==> src/rtl/ahb_spi_flash_xip_if.sv <==
// AHB-Lite bus bundle between the read-only cache fill port and the SPI flash XIP slave.
// hready is the bus-level ready; hready_resp is the slave's own ready output.
interface ahb_spi_flash_xip_if #(
    parameter int W_ADDR = 32,
    parameter int W_DATA = 32
);
    logic              hready_resp;
    logic              hready;
    logic              hresp;
    logic [W_ADDR-1:0] haddr;
    logic              hwrite;
    logic [1:0]        htrans;
    logic [2:0]        hsize;
    logic [2:0]        hburst;
    logic [3:0]        hprot;
    logic              hmastlock;
    logic [W_DATA-1:0] hwdata;
    logic [W_DATA-1:0] hrdata;

    modport master (
        input  hready_resp, hresp, hrdata,
        output hready, haddr, hwrite, htrans, hsize, hburst, hprot, hmastlock, hwdata
    );

    modport slave (
        output hready_resp, hresp, hrdata,
        input  hready, haddr, hwrite, htrans, hsize, hburst, hprot, hmastlock, hwdata
    );
endinterface

==> src/rtl/ahb_spi_flash_xip.sv <==
// Read-only AHB-Lite slave serving execute-in-place word reads from SPI NOR flash
// (mode 0, 0x03 READ); sequential words keep the flash transaction open.
module ahb_spi_flash_xip #(
    parameter int W_ADDR = 32,
    parameter int W_DATA = 32
) (
    input  logic                clk,
    input  logic                rst_n,
    ahb_spi_flash_xip_if.slave  ahbls,
    output logic                spi_cs_n,
    output logic                spi_sclk,
    output logic                spi_mosi,
    input  logic                spi_miso
);
    localparam logic [7:0] CMD_READ = 8'h03;

    typedef enum logic [2:0] {
        S_IDLE, S_SETUP, S_CMDADDR, S_DATA, S_RESP, S_GAP, S_ERR_PH0, S_ERR_PH1
    } state_t;

    state_t      state, state_nxt;
    logic [5:0]  bit_cnt, bit_cnt_nxt;
    logic [31:0] tx_sr;
    logic [31:0] rx_sr;
    logic [31:0] rx_word;
    logic [31:0] hrdata_q;
    logic [21:0] stream_word_addr;
    logic [21:0] req_word_addr;

    logic aphase, rd_aphase, wr_aphase;
    logic seq_hit, accepting, load_addr, load_cmd;
    logic hready_resp, hresp;
    logic cs_active_nxt, sclk_nxt;

    assign aphase        = ahbls.hready && ahbls.htrans[1];
    assign rd_aphase     = aphase && !ahbls.hwrite;
    assign wr_aphase     = aphase && ahbls.hwrite;
    assign req_word_addr = ahbls.haddr[23:2];

    // Widened by one bit so the 0x3FFFFF -> 0 wrap is never treated as sequential.
    assign seq_hit = ({1'b0, req_word_addr} == ({1'b0, stream_word_addr} + 23'd1));

    assign accepting = (state == S_IDLE) || (state == S_RESP) || (state == S_ERR_PH1);
    assign load_addr = rd_aphase && accepting;
    assign load_cmd  = load_addr && !((state == S_RESP) && seq_hit);

    assign rx_word = {rx_sr[30:0], spi_miso};

    // NOTE: every output of an always_comb gets a default first, so no path can infer a latch.
    always_comb begin
        state_nxt   = state;
        hready_resp = 1'b0;
        hresp       = 1'b0;
        case (state)
            S_IDLE: begin
                hready_resp = 1'b1;
                if (rd_aphase)      state_nxt = S_SETUP;
                else if (wr_aphase) state_nxt = S_ERR_PH0;
            end
            S_SETUP:   state_nxt = S_CMDADDR;
            S_CMDADDR: if (bit_cnt == 6'd63) state_nxt = S_DATA;
            S_DATA:    if (bit_cnt == 6'd63) state_nxt = S_RESP;
            S_RESP: begin
                hready_resp = 1'b1;
                if (rd_aphase && seq_hit) state_nxt = S_DATA;
                else if (rd_aphase)       state_nxt = S_GAP;
                else if (wr_aphase)       state_nxt = S_ERR_PH0;
                else                      state_nxt = S_IDLE;
            end
            S_GAP:     state_nxt = S_SETUP;
            S_ERR_PH0: begin
                hresp     = 1'b1;
                state_nxt = S_ERR_PH1;
            end
            S_ERR_PH1: begin
                hready_resp = 1'b1;
                hresp       = 1'b1;
                if (rd_aphase)      state_nxt = S_SETUP;
                else if (wr_aphase) state_nxt = S_ERR_PH0;
                else                state_nxt = S_IDLE;
            end
            default:   state_nxt = S_IDLE;
        endcase
    end

    // Bit-pair counter runs only while clocking the flash; its LSB selects the sclk phase.
    assign bit_cnt_nxt   = ((state == S_CMDADDR) || (state == S_DATA)) ? bit_cnt + 6'd1 : 6'd0;
    assign cs_active_nxt = state_nxt inside {S_SETUP, S_CMDADDR, S_DATA, S_RESP};
    assign sclk_nxt      = (state_nxt inside {S_CMDADDR, S_DATA}) && bit_cnt_nxt[0];

    // NOTE: all state uses non-blocking assignments so every flop samples pre-edge values.
    // NOTE: the shifters and read-data register are reset too, keeping pins and hrdata defined.
    always_ff @(posedge clk or negedge rst_n) begin
        if (!rst_n) begin
            state            <= S_IDLE;
            bit_cnt          <= 6'd0;
            tx_sr            <= 32'd0;
            rx_sr            <= 32'd0;
            hrdata_q         <= 32'd0;
            stream_word_addr <= 22'd0;
            spi_cs_n         <= 1'b1;
            spi_sclk         <= 1'b0;
        end else begin
            state    <= state_nxt;
            bit_cnt  <= bit_cnt_nxt;
            spi_cs_n <= !cs_active_nxt;
            spi_sclk <= sclk_nxt;

            if (load_addr) stream_word_addr <= req_word_addr;

            // Command word is staged at address acceptance so its MSB is on mosi during SETUP.
            if (load_cmd)
                tx_sr <= {CMD_READ, req_word_addr, 2'b00};
            else if ((state == S_CMDADDR) && bit_cnt[0])
                tx_sr <= {tx_sr[30:0], 1'b0};

            if ((state == S_DATA) && bit_cnt[0]) rx_sr <= rx_word;

            // Flash streams byte +0 first; AHB wants it in the low lane.
            if ((state == S_DATA) && (bit_cnt == 6'd63))
                hrdata_q <= {rx_word[7:0], rx_word[15:8], rx_word[23:16], rx_word[31:24]};
        end
    end

    assign spi_mosi          = tx_sr[31];
    assign ahbls.hready_resp = hready_resp;
    assign ahbls.hresp       = hresp;
    assign ahbls.hrdata      = W_DATA'(hrdata_q);

    // Attributes the flash cannot act on; the master selects bytes from the full word.
    logic unused_bus;
    assign unused_bus = ^{ahbls.hsize, ahbls.hburst, ahbls.hprot, ahbls.hmastlock,
                          ahbls.hwdata, ahbls.htrans[0], ahbls.haddr[W_ADDR-1:24],
                          ahbls.haddr[1:0]};
endmodule

==> src/flat_wrapper.sv <==
// flat-port wrapper written by rule: the top's interface ports become plain ports
module ahb_spi_flash_xip_flat 
#(
    parameter int W_ADDR = 32,
    parameter int W_DATA = 32
)
  (clk, rst_n, spi_cs_n, spi_sclk, spi_mosi, spi_miso, ahbls_hready_resp, ahbls_hresp, ahbls_hrdata, ahbls_hready, ahbls_haddr, ahbls_hwrite, ahbls_htrans, ahbls_hsize, ahbls_hburst, ahbls_hprot, ahbls_hmastlock, ahbls_hwdata);
  ahb_spi_flash_xip_if #(.W_ADDR(W_ADDR), .W_DATA(W_DATA)) ahbls_i ();
  input  logic clk;
  input  logic rst_n;
  output logic spi_cs_n;
  output logic spi_sclk;
  output logic spi_mosi;
  input  logic spi_miso;
  output wire logic [$bits(ahbls_i.hready_resp)-1:0] ahbls_hready_resp;
  output wire logic [$bits(ahbls_i.hresp)-1:0] ahbls_hresp;
  output wire logic [$bits(ahbls_i.hrdata)-1:0] ahbls_hrdata;
  input wire logic [$bits(ahbls_i.hready)-1:0] ahbls_hready;
  input wire logic [$bits(ahbls_i.haddr)-1:0] ahbls_haddr;
  input wire logic [$bits(ahbls_i.hwrite)-1:0] ahbls_hwrite;
  input wire logic [$bits(ahbls_i.htrans)-1:0] ahbls_htrans;
  input wire logic [$bits(ahbls_i.hsize)-1:0] ahbls_hsize;
  input wire logic [$bits(ahbls_i.hburst)-1:0] ahbls_hburst;
  input wire logic [$bits(ahbls_i.hprot)-1:0] ahbls_hprot;
  input wire logic [$bits(ahbls_i.hmastlock)-1:0] ahbls_hmastlock;
  input wire logic [$bits(ahbls_i.hwdata)-1:0] ahbls_hwdata;
  assign ahbls_hready_resp = ahbls_i.hready_resp;
  assign ahbls_hresp = ahbls_i.hresp;
  assign ahbls_hrdata = ahbls_i.hrdata;
  assign ahbls_i.hready = ahbls_hready;
  assign ahbls_i.haddr = ahbls_haddr;
  assign ahbls_i.hwrite = ahbls_hwrite;
  assign ahbls_i.htrans = ahbls_htrans;
  assign ahbls_i.hsize = ahbls_hsize;
  assign ahbls_i.hburst = ahbls_hburst;
  assign ahbls_i.hprot = ahbls_hprot;
  assign ahbls_i.hmastlock = ahbls_hmastlock;
  assign ahbls_i.hwdata = ahbls_hwdata;
  ahb_spi_flash_xip #(.W_ADDR(W_ADDR), .W_DATA(W_DATA)) u_core (.clk(clk), .rst_n(rst_n), .ahbls(ahbls_i), .spi_cs_n(spi_cs_n), .spi_sclk(spi_sclk), .spi_mosi(spi_mosi), .spi_miso(spi_miso));
endmodule
==> config.mk <==
export PLATFORM = ihp-sg13g2
export DESIGN_NAME = ahb_spi_flash_xip_flat
export DESIGN_NICKNAME = d
export VERILOG_FILES = /design/src/rtl/ahb_spi_flash_xip_if.sv /design/src/rtl/ahb_spi_flash_xip.sv /design/src/flat_wrapper.sv
export SDC_FILE = /design/constraint.sdc
export NUM_CORES = 1
export LEC_CHECK = 0
export BUFFER_PORTS_ARGS = -buffer_cell sg13g2_buf_2
export CAP_MARGIN = 10
export CORE_ASPECT_RATIO = 0.5
export CORE_UTILIZATION = 50
export DETAILED_ROUTE_END_ITERATION = 6
export GPL_TIMING_DRIVEN = 0
export PLACE_DENSITY = 0.88
export REMOVE_ABC_BUFFERS = 1
export SLEW_MARGIN = 20
export SYNTH_ARGS = -nofsm -noshare
export SYNTH_HDL_FRONTEND = slang
export SYNTH_SLANG_ARGS = --single-unit
==> constraint.sdc <==
create_clock -name clk -period 2.1 [get_ports clk]
set_clock_uncertainty 0.1 [all_clocks]
set_input_delay 0.105 -clock clk [delete_from_list [all_inputs] [get_ports clk]]
set_output_delay 0.105 -clock clk [all_outputs]
set_load 0.01 [all_outputs]
-- Word-level counts from Yosys, hierarchy flattened
Index checks and enable logic that the tools add are counted.
W data, S select, Z words.
- input port bits: 82
- word-level logic and storage cells: 60
- output and inout port bits: 37
- flip-flop bits (word level): 128
- add/subtract/negate cells: 2
- reductions and logical operators: 23
- multiplexer cells: 14
- equal/unequal tests: 13
- operators with widths (kind ; count):
    $mux W32 ; 2
    $mux W3 ; 8
    $pmux W3 S8 ; 1
    $add A22 B1 Y23 const B ; 1
    $eq A22 B23 Y1 ; 1
    $eq A3 B3 Y1 const B ; 5
    $eq A3 B2 Y1 const B ; 4
    $logic_and A1 B1 Y1 ; 11
    $add A6 B1 Y6 const B ; 1
    $eq A3 B1 Y1 const B ; 2
    $eq A6 B6 Y1 const B ; 1
    $mux W6 ; 1
    $reduce_bool A2 Y1 ; 2
    $reduce_bool A4 Y1 ; 1
    $logic_not A1 Y1 ; 3
    $logic_not A3 Y1 ; 1
    $logic_or A1 B1 Y1 ; 3
    $reduce_or A3 Y1 ; 1
    $mux W1 ; 2
    $reduce_or A2 Y1 ; 1

-- Depth between registers and ports, before layout
Gate-level depths: netlist (run 1).
- word-level depth: 9
- mapped depth: 12
- depth with buffers taken out: 8

-- Worst setup path after synthesis (run 1)
No wires, ideal clock.
- path kind: reg2reg
- start: register u_core.stream_word_addr[1]
- end: register u_core.tx_sr[10]
- buffers on the path: 4
- slack: 0.146 ns
- data required time: 1.878 ns
- setup time: 0.122 ns
- period minus slack after synthesis: 1.954 ns
- cell stages (with the launch flop): 13
- data arrival time: 1.732 ns
- cell sequence: dfrbpq_1 -> nand4_1 -> buf_4 -> nor4_2 -> buf_8 -> nand4_1 -> mux2_1 -> and4_1 -> nand4_1 -> a21oi_2 -> buf_8 -> buf_16 -> mux2_1
- longest elaborated chain between the ends: 6
- elaborated cells on any way between the ends: 7
- those cells by class: add/sub: 1; eq/ne: 1; mux: 1; reduce/logical: 4
- RTL lines (item ; RTL line ; source):
    from (decl) ; ahb_spi_flash_xip.sv:27 ; logic [21:0] stream_word_addr;
    from (signal assigned) ; ahb_spi_flash_xip.sv:109 ; if (load_addr) stream_word_addr <= req_word_addr;
    $add A22 B1 Y23 (*) ; ahb_spi_flash_xip.sv:41 ; assign seq_hit = ({1'b0, req_word_addr} == ({1'b0, stream_word_addr} + 23'd1));
    $eq A22 B23 Y1 (*) ; ahb_spi_flash_xip.sv:41 ;
    $logic_and A1 B1 Y1 (*) ; ahb_spi_flash_xip.sv:45 ; assign load_cmd = load_addr && !((state == S_RESP) && seq_hit);
    $logic_not A1 Y1 (*) ; ahb_spi_flash_xip.sv:45 ;
    $logic_and A1 B1 Y1 (*) ; ahb_spi_flash_xip.sv:45 ;
    $mux W32 or $reduce_bool A2 Y1 (tied branches) ; -- ;
    to (signal assigned) ; ahb_spi_flash_xip.sv:113 ; tx_sr <= {CMD_READ, req_word_addr, 2'b00};
    to (signal assigned) ; ahb_spi_flash_xip.sv:115 ; tx_sr <= {tx_sr[30:0], 1'b0};
    to (decl) ; ahb_spi_flash_xip.sv:23 ; logic [31:0] tx_sr;
Every way passes the cells marked *; elsewhere a longest branch is shown, timed or not.
A chain may end at the register's enable or synchronous reset.

-- Worst setup path after layout (run 1)
- start: register u_core.stream_word_addr[12]
- end: register u_core.tx_sr[13]
The elaborated chain is that of the path after synthesis.

==> results.toml, run 1 <==
[timing]
fmax_ghz = 0.428
min_period_ns = 2.34
setup_ws_ns = -0.236
hold_viol = 0
finalSetupViolCount = 30
rsz0062_at_grt = "yes"
drv_fanout = 1
worst-slew-pin-transition_ns = 0.342
slew_viol_final = 0
period_share_pct = 111
max-slew-margin-rel_pct = 86.3

[grt]
globalRouteTotalUtil_pct = 8.48
first_global_vias = 4879
grt_max_degree = 17
antenna_found_initial = 0
grt_first_pass_wirelength_um = 34300
overflow = 0

[final_layout]
diodes = 0
final_util_pct = 65.9
fillCellCount = 880
nets = 800
syn2layout_area_growth_pct = 27.8
final_cells = 719
drive_gt1_share_pct = 20.4

[synth]
syn_area_per_cell_um2 = 21.3
yosysWarnings = 1
synth_seq_cells = 125
syn_inst = 519
seq_area_frac_synth_pct = 55.5
synth_flop_cell = "dfrbpq_1"
synth_area_um2 = 11000
ys_types = 33

[clocking]
clkSinkCount = 125
cts_root_buf = "buf_8"
cts_buffer_depth = 3
clock_latency_ns = 0.36
clk_pin_slew_ns = 0.03
cts_tree = "built"
cts_buffers = 49
htree_levels = 5

[route]
postRouteAntennaNets = 0
drc_errors = 0
vias = 4918
drt_iter0_drc = 471
drt-total-wl_um = 22600
drt-pass1-iter-count = 5
wl_per_cell_um = 31.4
viasPerCell = 6.84

[power_and_ir_drop]
finalPower_w = 0.00930
power_frac_seq_pct = 46.2
power_switching_w = 0.00204
combPwrFrac_pct = 19.8
pwr_density_cell_nw_per_um2 = 659
vdd_ir_drop_max_uv = 20200
p_leak_nw = 596
p_clk_share_pct = 34.1
p_int_w = 0.00726
swShare_pct = 22.0

[run]
cap_violations = 0

[floorplanning]
rows = 27
die_area_um2 = 34300
n_tap_cell = 0
initial_core_util_pct = 51.5
die_x_um = 245
die_h_um = 140
ios = 119
core-area_um2 = 21400

[critical_path]
critPathLaunchType = "flop"
endpoint_kind = "flop"
critPathMaxFanout = 6
timing_worst_setup_path_type = "flop to flop"
critPathArrivalTime_ns = 2.47
cp.required_ns = 2.24

[placed_design]
place_congestion = 0.459
dp_slack_ns = -1.03
post-dp-hpwl_um = 13800
dp_cells = 607
io_buffers = 64

[run_status]
status = "finished, violations left"
violations = "max-fanout violations, negative setup slack"

[hold_path]
hp-class = "input pin to async pin"
-- per-layer routing --
metal   track usage, %  part of all wire [%]  vias to the layer above  wire [um]
Metal3            11.3                    37                      303       8460
Metal2            23.8                    54                     2252      12200
Metal4           0.457                   8.4                       10       1900
Metal1               -                     -                     2353          -
Metal5               0                  0.20                        -         46
-- worst max-delay path: stages, from the launching register on --
cell and delay [ns]:
dfrbpq_1 0.25, nand4_1 0.21, nor4_2 0.21, buf_2 0.14
buf_8 0.08, nand4_1 0.11, mux2_1 0.17, and4_1 0.16
nand4_1 0.17, buf_2 0.13, a21oi_2 0.14, buf_8 0.13
buf_8 0.08, mux2_1 0.15
-- sequential cells by signal, summed over array words and instances (netlist names) --
signal,flops
u_core.ahbls.hrdata,32
u_core.rx_sr,31
u_core.tx_sr,30
u_core.stream_word_addr,22
u_core.bit_cnt,6
u_core.state,3
u_core.spi_cs_n,1
-- layout make-up --
cell class / instances / area, um^2 / area share, %
clock buffer: 49 / 1500 / 10.7
clock inverter: 3 / 16.3 / 0.116
inverter: 17 / 92.5 / 0.656
multi-input combinational: 348 / 4550 / 32.2
sequential: 125 / 6140 / 43.5
timing repair buffer: 177 / 1810 / 12.8
-- cell families (layout without fill, tap and decap cells) --
| kind of cell | Yosys count | after routing | share of synthesized area (%) |
|---|---|---|---|
| buf+inv | 46 | 246 | 3.83 |
| simple gates | 165 | 165 | 13.9 |
| flops | 125 | 125 | 55.5 |
| xor+xnor | 15 | 15 | 1.97 |
| compound gates | 42 | 42 | 4.09 |
| mux | 126 | 126 | 20.7 |
-- final timing paths --
path	startpoint	endpoint	slack [ns]	cells after the start
setup / recovery	u_core.stream_word_addr[12]	u_core.tx_sr[13]	-0.24	13
hold / removal	rst_n	u_core.rx_sr[9]	0.17	3
setup reg to reg	u_core.stream_word_addr[12]	u_core.tx_sr[13]	-0.24	13
hold reg to reg	u_core.ahbls.hrdata[19]	u_core.ahbls.hrdata[19]	0.21	1
max in group asynchronous	rst_n	u_core.ahbls.hrdata[23]	1.24	5
min in group clk	u_core.ahbls.hrdata[19]	u_core.ahbls.hrdata[19]	0.21	1
-- through the flow --
stage | TNS (ns) | hold WS [ns] | cell area, um^2
6_report | -5.26 | 0.173 | 14100
3_5_place_dp | -23.17 | 0.198 | 11700
5_1_grt | -7.66 | 0.179 | 14100
4_1_cts | -2.06 | 0.172 | 14000
2_1_floorplan | -38.64 | 0.101 | 10700
3_3_place_gp | -82.99 | 0.198 | 11300
-- cell usage after synthesis (all sizes together), types with 8 or more instances --
cell type	n	area share, %
a22oi	11	1.1
and2	16	1.3
buf	29	3.0
dfrbpq	125	56
inv	17	0.84
mux2	126	21
nand2	36	2.4
nand2b	8	0.66
nand3	9	0.74
nand4	15	1.5
nor2	21	1.4
nor2b	10	0.82
nor3	10	0.89
nor4	18	2.0
o21ai	14	1.2
or2	11	0.90
xor2	8	1.1
-- cells in the final DEF, fill, tap and decap left out --
| cell | n |
|---|---|
| nand4_1 | 15 |
| nand2_1 | 35 |
| dfrbpq_1 | 118 |
| nor3_1 | 9 |
| inv_1 | 20 |
| or4_1 | 1 |
| or2_1 | 10 |
| buf_8 | 38 |
| buf_16 | 17 |
| nor2_1 | 21 |
| or2_2 | 1 |
| nand2b_1 | 8 |
| nor4_2 | 7 |
| buf_1 | 69 |
| nor2b_1 | 10 |
| and2_1 | 16 |
| a22oi_1 | 11 |
| and3_1 | 3 |
| mux2_1 | 126 |
| xnor2_1 | 7 |
| dfrbpq_2 | 7 |
| a221oi_1 | 5 |
| o21ai_1 | 14 |
| nand2_2 | 1 |
| a21oi_1 | 6 |
| or3_1 | 2 |
| a21o_1 | 5 |
| nand3_1 | 9 |
| nor4_1 | 11 |
| buf_2 | 71 |
| and4_1 | 3 |
| buf_4 | 3 |
| nor3_2 | 1 |
| dlygate4sd3_1 | 28 |
| nand3b_1 | 2 |
| a21oi_2 | 1 |
| xor2_1 | 8 |
-- power groups by stage --
| stage | sequential (W) | clock [W] | combinational [W] |
|---|---|---|---|
| finish | 0.00429 | 0.00317 | 0.00184 |
| detailed placement | 0.00430 | 0 | 0.00165 |
| CTS | 0.00427 | 0.00316 | 0.00175 |
| floorplan | 0.00423 | 0 | 0.00127 |
| global placement | 0.00429 | 0 | 0.00154 |
| global route | 0.00434 | 0.00331 | 0.00198 |
-- timing repair --
item,CTS,global route
endpoints found under the hold margin,48,0
pin swaps,10,8
setup buffers,28,17
setup endpoints to repair,33,42
hold buffers,28,0
gates resized for setup,31,7
Note: power is estimated with default switching activity, not from simulation.
==> inputs of run 2 (changes only) <==
--- a/config.mk
+++ b/config.mk
@@ -11,7 +11,7 @@
 export CORE_UTILIZATION = 50
 export DETAILED_ROUTE_END_ITERATION = 6
 export GPL_TIMING_DRIVEN = 0
-export PLACE_DENSITY = 0.88
+export PLACE_DENSITY = 0.85
 export REMOVE_ABC_BUFFERS = 1
 export SLEW_MARGIN = 20
 export SYNTH_ARGS = -nofsm -noshare
==> constraint.sdc (replaced) <==
create_clock -name clk -period 2.3 [get_ports clk]
set_clock_uncertainty 0.1 [all_clocks]
set_input_delay 0.115 -clock clk [delete_from_list [all_inputs] [get_ports clk]]
set_output_delay 0.115 -clock clk [all_outputs]
set_load 0.01 [all_outputs]
==> run 2 against run 1 <==
Register-to-register slack improved by 0.33 ns; final cell count shrank 0.83%; utilization fell by 0.53 points; routed wire length down 11%; die area unchanged; via count down 5.3%; cell area is 0.80% lower; non-clock buffer count down 6; first-iteration DRC count fell by 43%; clock power decreased by 9.1%; critical path depth increased by 2; the run ends with max-fanout violations unresolved; combinational power fell by 14%.
==> results.toml, run 2 (same netlist as run 1, synthesis figures left out) <==
[route]
drc_errors = 0
postRouteAntennaNets = 0
drt_iter0_drc = 267
vias = 4657
route.metal4.wl_um = 825
wl_per_cell_um = 28.3
drt-pass1-iter-count = 4
dr_wl_metal3_um = 8260
metal2_length_um = 11100
viasPerCell = 6.53
drt-total-wl_um = 20100

[final_layout]
fillCellCount = 899
layout_common_cells = "mux2_1 (126), dfrbpq_1 (114), buf_2 (72)"
drive_gt1_share_pct = 20.8
final_cells = 713
nets = 794
largest_reg_flops = 32
stdcell_area_um2 = 14000
diodes = 0
final_common_cell = "mux2_1"
regArea_um2 = 6140
syn2layout_area_growth_pct = 26.8
multi_input_area_um2 = 4530
final_util_pct = 65.4

[critical_path]
cp.required_ns = 2.44
critPathArrivalTime_ns = 2.35
timing_worst_setup_path_type = "flop to flop"
cp-startpoint = "u_core.stream_word_addr[1]"
endpoint_kind = "flop"
rrSetupSlack_ns = 0.09
r2r_end = "u_core.tx_sr[14]"
rr_worst_depth = 15
rr_startpoint = "u_core.stream_word_addr[1]"
critPathLaunchType = "flop"
critPathMaxFanout = 8

[grt]
globalRouteTotalUtil_pct = 7.74
antenna_found_initial = 0
first_global_vias = 4768
grt_max_degree = 17
grt_first_pass_wirelength_um = 31600
overflow = 0

[timing]
max-slew-margin-rel_pct = 87.1
worst-slew-pin-transition_ns = 0.323
period_share_pct = 96.0
slew_viol_final = 0
min_period_ns = 2.21
hold_viol = 0
fmax_ghz = 0.453
finalSetupViolCount = 0
setup_tns_ns = 0
drv_fanout = 1

[floorplanning]
core-area_um2 = 21400
rows = 27
die_x_um = 245
die_area_um2 = 34300
ios = 119
initial_core_util_pct = 51.5
die_h_um = 140
n_tap_cell = 0

[power_and_ir_drop]
pwr_density_cell_nw_per_um2 = 600
p_leak_nw = 598
vdd_ir_drop_max_uv = 5430

[clocking]
cts_buffer_depth = 3
clock_latency_ns = 0.36
htree_levels = 5
cts_buffers = 49
cts_tree = "built"
clk_pin_slew_ns = 0.02
clkSinkCount = 125
cts_root_buf = "buf_8"

[run]
cap_violations = 0

[hold_path]
min-delay-start = "ahbls_htrans[1]"
hold_end = "u_core.state[2]"
hp-class = "input pin to flop"
min_path_cells = 5

[placed_design]
post-dp-hpwl_um = 13600
dp_cells = 609
dpl-instance-area_um2 = 11700
place_congestion = 0.456
io_buffers = 64

[run_status]
status = "finished, violations left"
violations = "max-fanout violations"
-- run 2: cell types whose count changed in the layout (fill, tap and decap cells not counted), sizes merged --
cell	delta
buf	-4
dlygate4sd3	-2
-- run 2: stage by stage --
step	hold slack [ns]	setup WS, ns	total power [W]
after floorplan	0.111	-0.500	0.00502
after CTS	0.00328	0.00463	0.00836
after global placement	0.203	-1.24	0.00533
after global routing	0.0569	-0.0188	0.00872
final	0.0155	0.0915	0.00839
after detailed placement	0.209	-0.947	0.00541
-- run 2: how the worst max path moves through the flow --
stage               slack (ns)                endpoint
detailed placement       -0.95        u_core.tx_sr[13]
floorplan                -0.50  u_core.ahbls.hrdata[0]
global placement         -1.24  u_core.ahbls.hrdata[0]
CTS                      0.005        u_core.tx_sr[20]
finish                    0.09        u_core.tx_sr[14]
global route             -0.02        u_core.tx_sr[13]
-- run 2: per-layer routing --
metal	track usage [%]	vias up	share of wire [%]
Metal1	-	2339	-
Metal2	20.7	2169	55
Metal3	11.4	147	41
Metal4	0.0522	2	4.1
Metal5	0	-	0.055
-- run 2: final cells by class --
type / instances / area share (%)
Clock inverter: 3 / 0.117
Clock buffer: 49 / 10.8
Inverter: 17 / 0.661
Timing Repair Buffer: 171 / 12.2
Multi-Input combinational cell: 348 / 32.4
Sequential cell: 125 / 43.9
-- run 2: critical path: stages (launching register included) --
cell and delay [ns]:
dfrbpq_2 0.19, nand4_1 0.12, buf_2 0.12, buf_4 0.10
or2_2 0.18, nor4_2 0.16, nor4_1 0.09, a221oi_1 0.16
buf_2 0.12, nand4_1 0.12, buf_1 0.12, a21oi_2 0.10
buf_8 0.10, buf_8 0.07, buf_8 0.08, mux2_1 0.15
-- run 2: where the power goes --
group	internal, W	switching, W
sequential	0.00366	0.000251
combinational	0.000887	0.000707
clock	0.00206	0.000824
-- run 2: timing repair --
action / 4_1_cts / 5_1_grt
gates resized for setup: 16 / 20
hold buffers: 26 / 0
setup endpoints to repair: 33 / 24
setup buffers: 16 / 15
cloned: 0 / 0
endpoints found under the hold margin: 48 / 0
pin swaps: 6 / 5
==> inputs of run 3 (changes only) <==
--- a/config.mk
+++ b/config.mk
@@ -12,7 +12,6 @@
 export DETAILED_ROUTE_END_ITERATION = 6
 export GPL_TIMING_DRIVEN = 0
 export PLACE_DENSITY = 0.85
-export REMOVE_ABC_BUFFERS = 1
 export SLEW_MARGIN = 20
 export SYNTH_ARGS = -nofsm -noshare
 export SYNTH_HDL_FRONTEND = slang
==> run 3 against run 2 <==
The run still ends with max-fanout violations unresolved; first-iteration DRC count increased by 41%; power increased by 0.24%; critical path depth decreased by 1; clock-buffer cell count unchanged; critical endpoint is now u_core.tx_sr[13]; routed wire length increased by 4.4%; utilization increased by 0.73 points; global-route usage increased by 0.25 points; worst setup slack got worse by 0.032 ns; largest power group unchanged.
==> results.toml, run 3 (same netlist as run 1, synthesis figures left out) <==
[floorplanning]
n_tap_cell = 0
ios = 119
die_x_um = 245
rows = 27
die_h_um = 140
initial_core_util_pct = 51.5
die_area_um2 = 34300
core-area_um2 = 21400

[final_layout]
regArea_um2 = 6130
final_cells = 719
final_util_pct = 66.1
syn2layout_area_growth_pct = 28.2
nets = 800
fillCellCount = 893
largest_reg_flops = 32
diodes = 0
drive_gt1_share_pct = 19.2
layout_common_cells = "mux2_1 (126), dfrbpq_1 (120), buf_1 (71)"
multi_input_area_um2 = 4490
final_common_cell = "mux2_1"
stdcell_area_um2 = 14100

[run]
cap_violations = 0

[timing]
max-slew-margin-rel_pct = 87.0
rsz0062_at_grt = "yes"
slew_viol_final = 0
period_share_pct = 97.4
min_period_ns = 2.24
drv_fanout = 1
hold_viol = 0
finalSetupViolCount = 0
worst-slew-pin-transition_ns = 0.327
fmax_ghz = 0.446

[critical_path]
rr_startpoint = "u_core.stream_word_addr[0]"
crit_chain = "nand4_1 > buf_4 > buf_16 > nor4_2 > buf_8 > nand4_1 > mux2_1 > and4_1 > nand4_1 > a21oi_2 > buf_8 > buf_16 > buf_16 > mux2_1"
endpoint_kind = "flop"
critPathBufInv = 6
cpPeakStageDelay_ns = 0.21
cp-startpoint = "u_core.stream_word_addr[0]"
critPathArrivalTime_ns = 2.38
cp.required_ns = 2.44
critPathMaxFanout = 8
critical_path.top_delay_family = "simple AND/OR/NAND/NOR gates"
critical-path-slowest-cell = "and4_1"
timing_worst_setup_path_type = "flop to flop"
critPathLaunchType = "flop"

[route]
drt_iter0_drc = 376
vias = 4735
postRouteAntennaNets = 0
dr_wl_metal3_um = 8460
route.metal4.wl_um = 918
viasPerCell = 6.59
wl_per_cell_um = 29.3
drt-pass1-iter-count = 4
metal2_length_um = 11700
drt-total-wl_um = 21000
drc_errors = 0

[grt]
globalRouteTotalUtil_pct = 7.99
first_global_vias = 4752
antenna_found_initial = 0
overflow = 0
grt_first_pass_wirelength_um = 32400
grt_max_degree = 17

[clocking]
cts_buffers = 49
clk_pin_slew_ns = 0.02
htree_levels = 5
cts_buffer_depth = 3
clkSinkCount = 125
clock_latency_ns = 0.36
cts_tree = "built"
cts_root_buf = "buf_8"

[placed_design]
dpl-instance-area_um2 = 11900
place_congestion = 0.469
io_buffers = 63
post-dp-hpwl_um = 14000
dp_cells = 622

[power_and_ir_drop]
pwr_density_cell_nw_per_um2 = 595
p_leak_nw = 592
p_clk_share_pct = 34.1
swShare_pct = 21.2
power_switching_w = 0.00178
vdd_ir_drop_max_uv = 5790
p_int_w = 0.00663
power_frac_seq_pct = 46.3
combPwrFrac_pct = 19.5
finalPower_w = 0.00841

[hold_path]
hp-class = "input pin to flop"
min-delay-start = "ahbls_htrans[1]"

[run_status]
violations = "max-fanout violations"
status = "finished, violations left"

[synth]
synth_fp_nets = 601
## run 3: cell types whose count changed in the layout (fill, tap and decap cells not counted), moves of 3 or more
cell | previous run | this run
dfrbpq_2 | 11 | 5
buf_16 | 16 | 21
buf_2 | 72 | 69
nor4_1 | 12 | 16
buf_1 | 66 | 71
nor4_2 | 6 | 2
dfrbpq_1 | 114 | 120
## run 3: per-stage QoR
stage | setup WS, ns | hold WS [ns] | TNS [ns]
6_report | 0.0597 | 0.0168 | 0
5_1_grt | -0.0711 | 0.0226 | -0.831
4_1_cts | 0.0113 | 0.0151 | 0
3_5_place_dp | -0.377 | 0.209 | -5.21
3_3_place_gp | 0.148 | 0.206 | 0
2_1_floorplan | 0.346 | 0.111 | 0
## run 3: power groups by stage
stage / Sequential [W] / Combinational [W] / Clock [W]
final: 0.00390 / 0.00164 / 0.00287
after global routing: 0.00395 / 0.00178 / 0.00301
after CTS: 0.00390 / 0.00158 / 0.00290
after detailed placement: 0.00391 / 0.00153 / 0
after global placement: 0.00390 / 0.00143 / 0
after floorplan: 0.00384 / 0.00119 / 0
## run 3: worst paths after layout
check / endpoint / slack [ns] / cells past startpoint
max reg2reg: u_core.tx_sr[13] / 0.06 / 14
min in group asynchronous: u_core.ahbls.hrdata[2] / 0.03 / 2
min: u_core.state[2] / 0.02 / 5
max in group asynchronous: u_core.tx_sr[28] / 1.46 / 5
min reg2reg: u_core.ahbls.hrdata[30] / 0.21 / 1
max: u_core.tx_sr[13] / 0.06 / 14
## run 3: worst reg2reg max path, stage by stage, from the launching register on
cell and delay (ns):
dfrbpq_2 0.19, nand4_1 0.13, buf_4 0.12, buf_16 0.08
nor4_2 0.19, buf_8 0.13, nand4_1 0.12, mux2_1 0.19
and4_1 0.21, nand4_1 0.16, a21oi_2 0.12, buf_8 0.11
buf_16 0.08, buf_16 0.07, mux2_1 0.15
## run 3: cell type report
type                       count  area share [%]
multi-input combinational    348            31.7
inverter                      17           0.654
timing repair buffer         148            11.2
sequential                   125            43.3
buffer                        29            2.33
clock inverter                 3           0.115
clock buffer                  49            10.6
## run 3: routing by layer
metal   GRT usage [%]  vias up  share of wire [%]
Metal5              0        -              0.024
Metal4         0.0261        2                4.4
Metal3           11.5      187                 40
Metal2           21.8     2195                 55
Metal1              -     2351                  -
## run 3: timing repair
action / CTS / global route
pin swaps: 4 / 5
hold buffers: 26 / 0
setup buffers: 8 / 12
setup endpoints to repair: 28 / 28
gates resized for setup: 10 / 13
hold endpoints to repair: 48 / 0
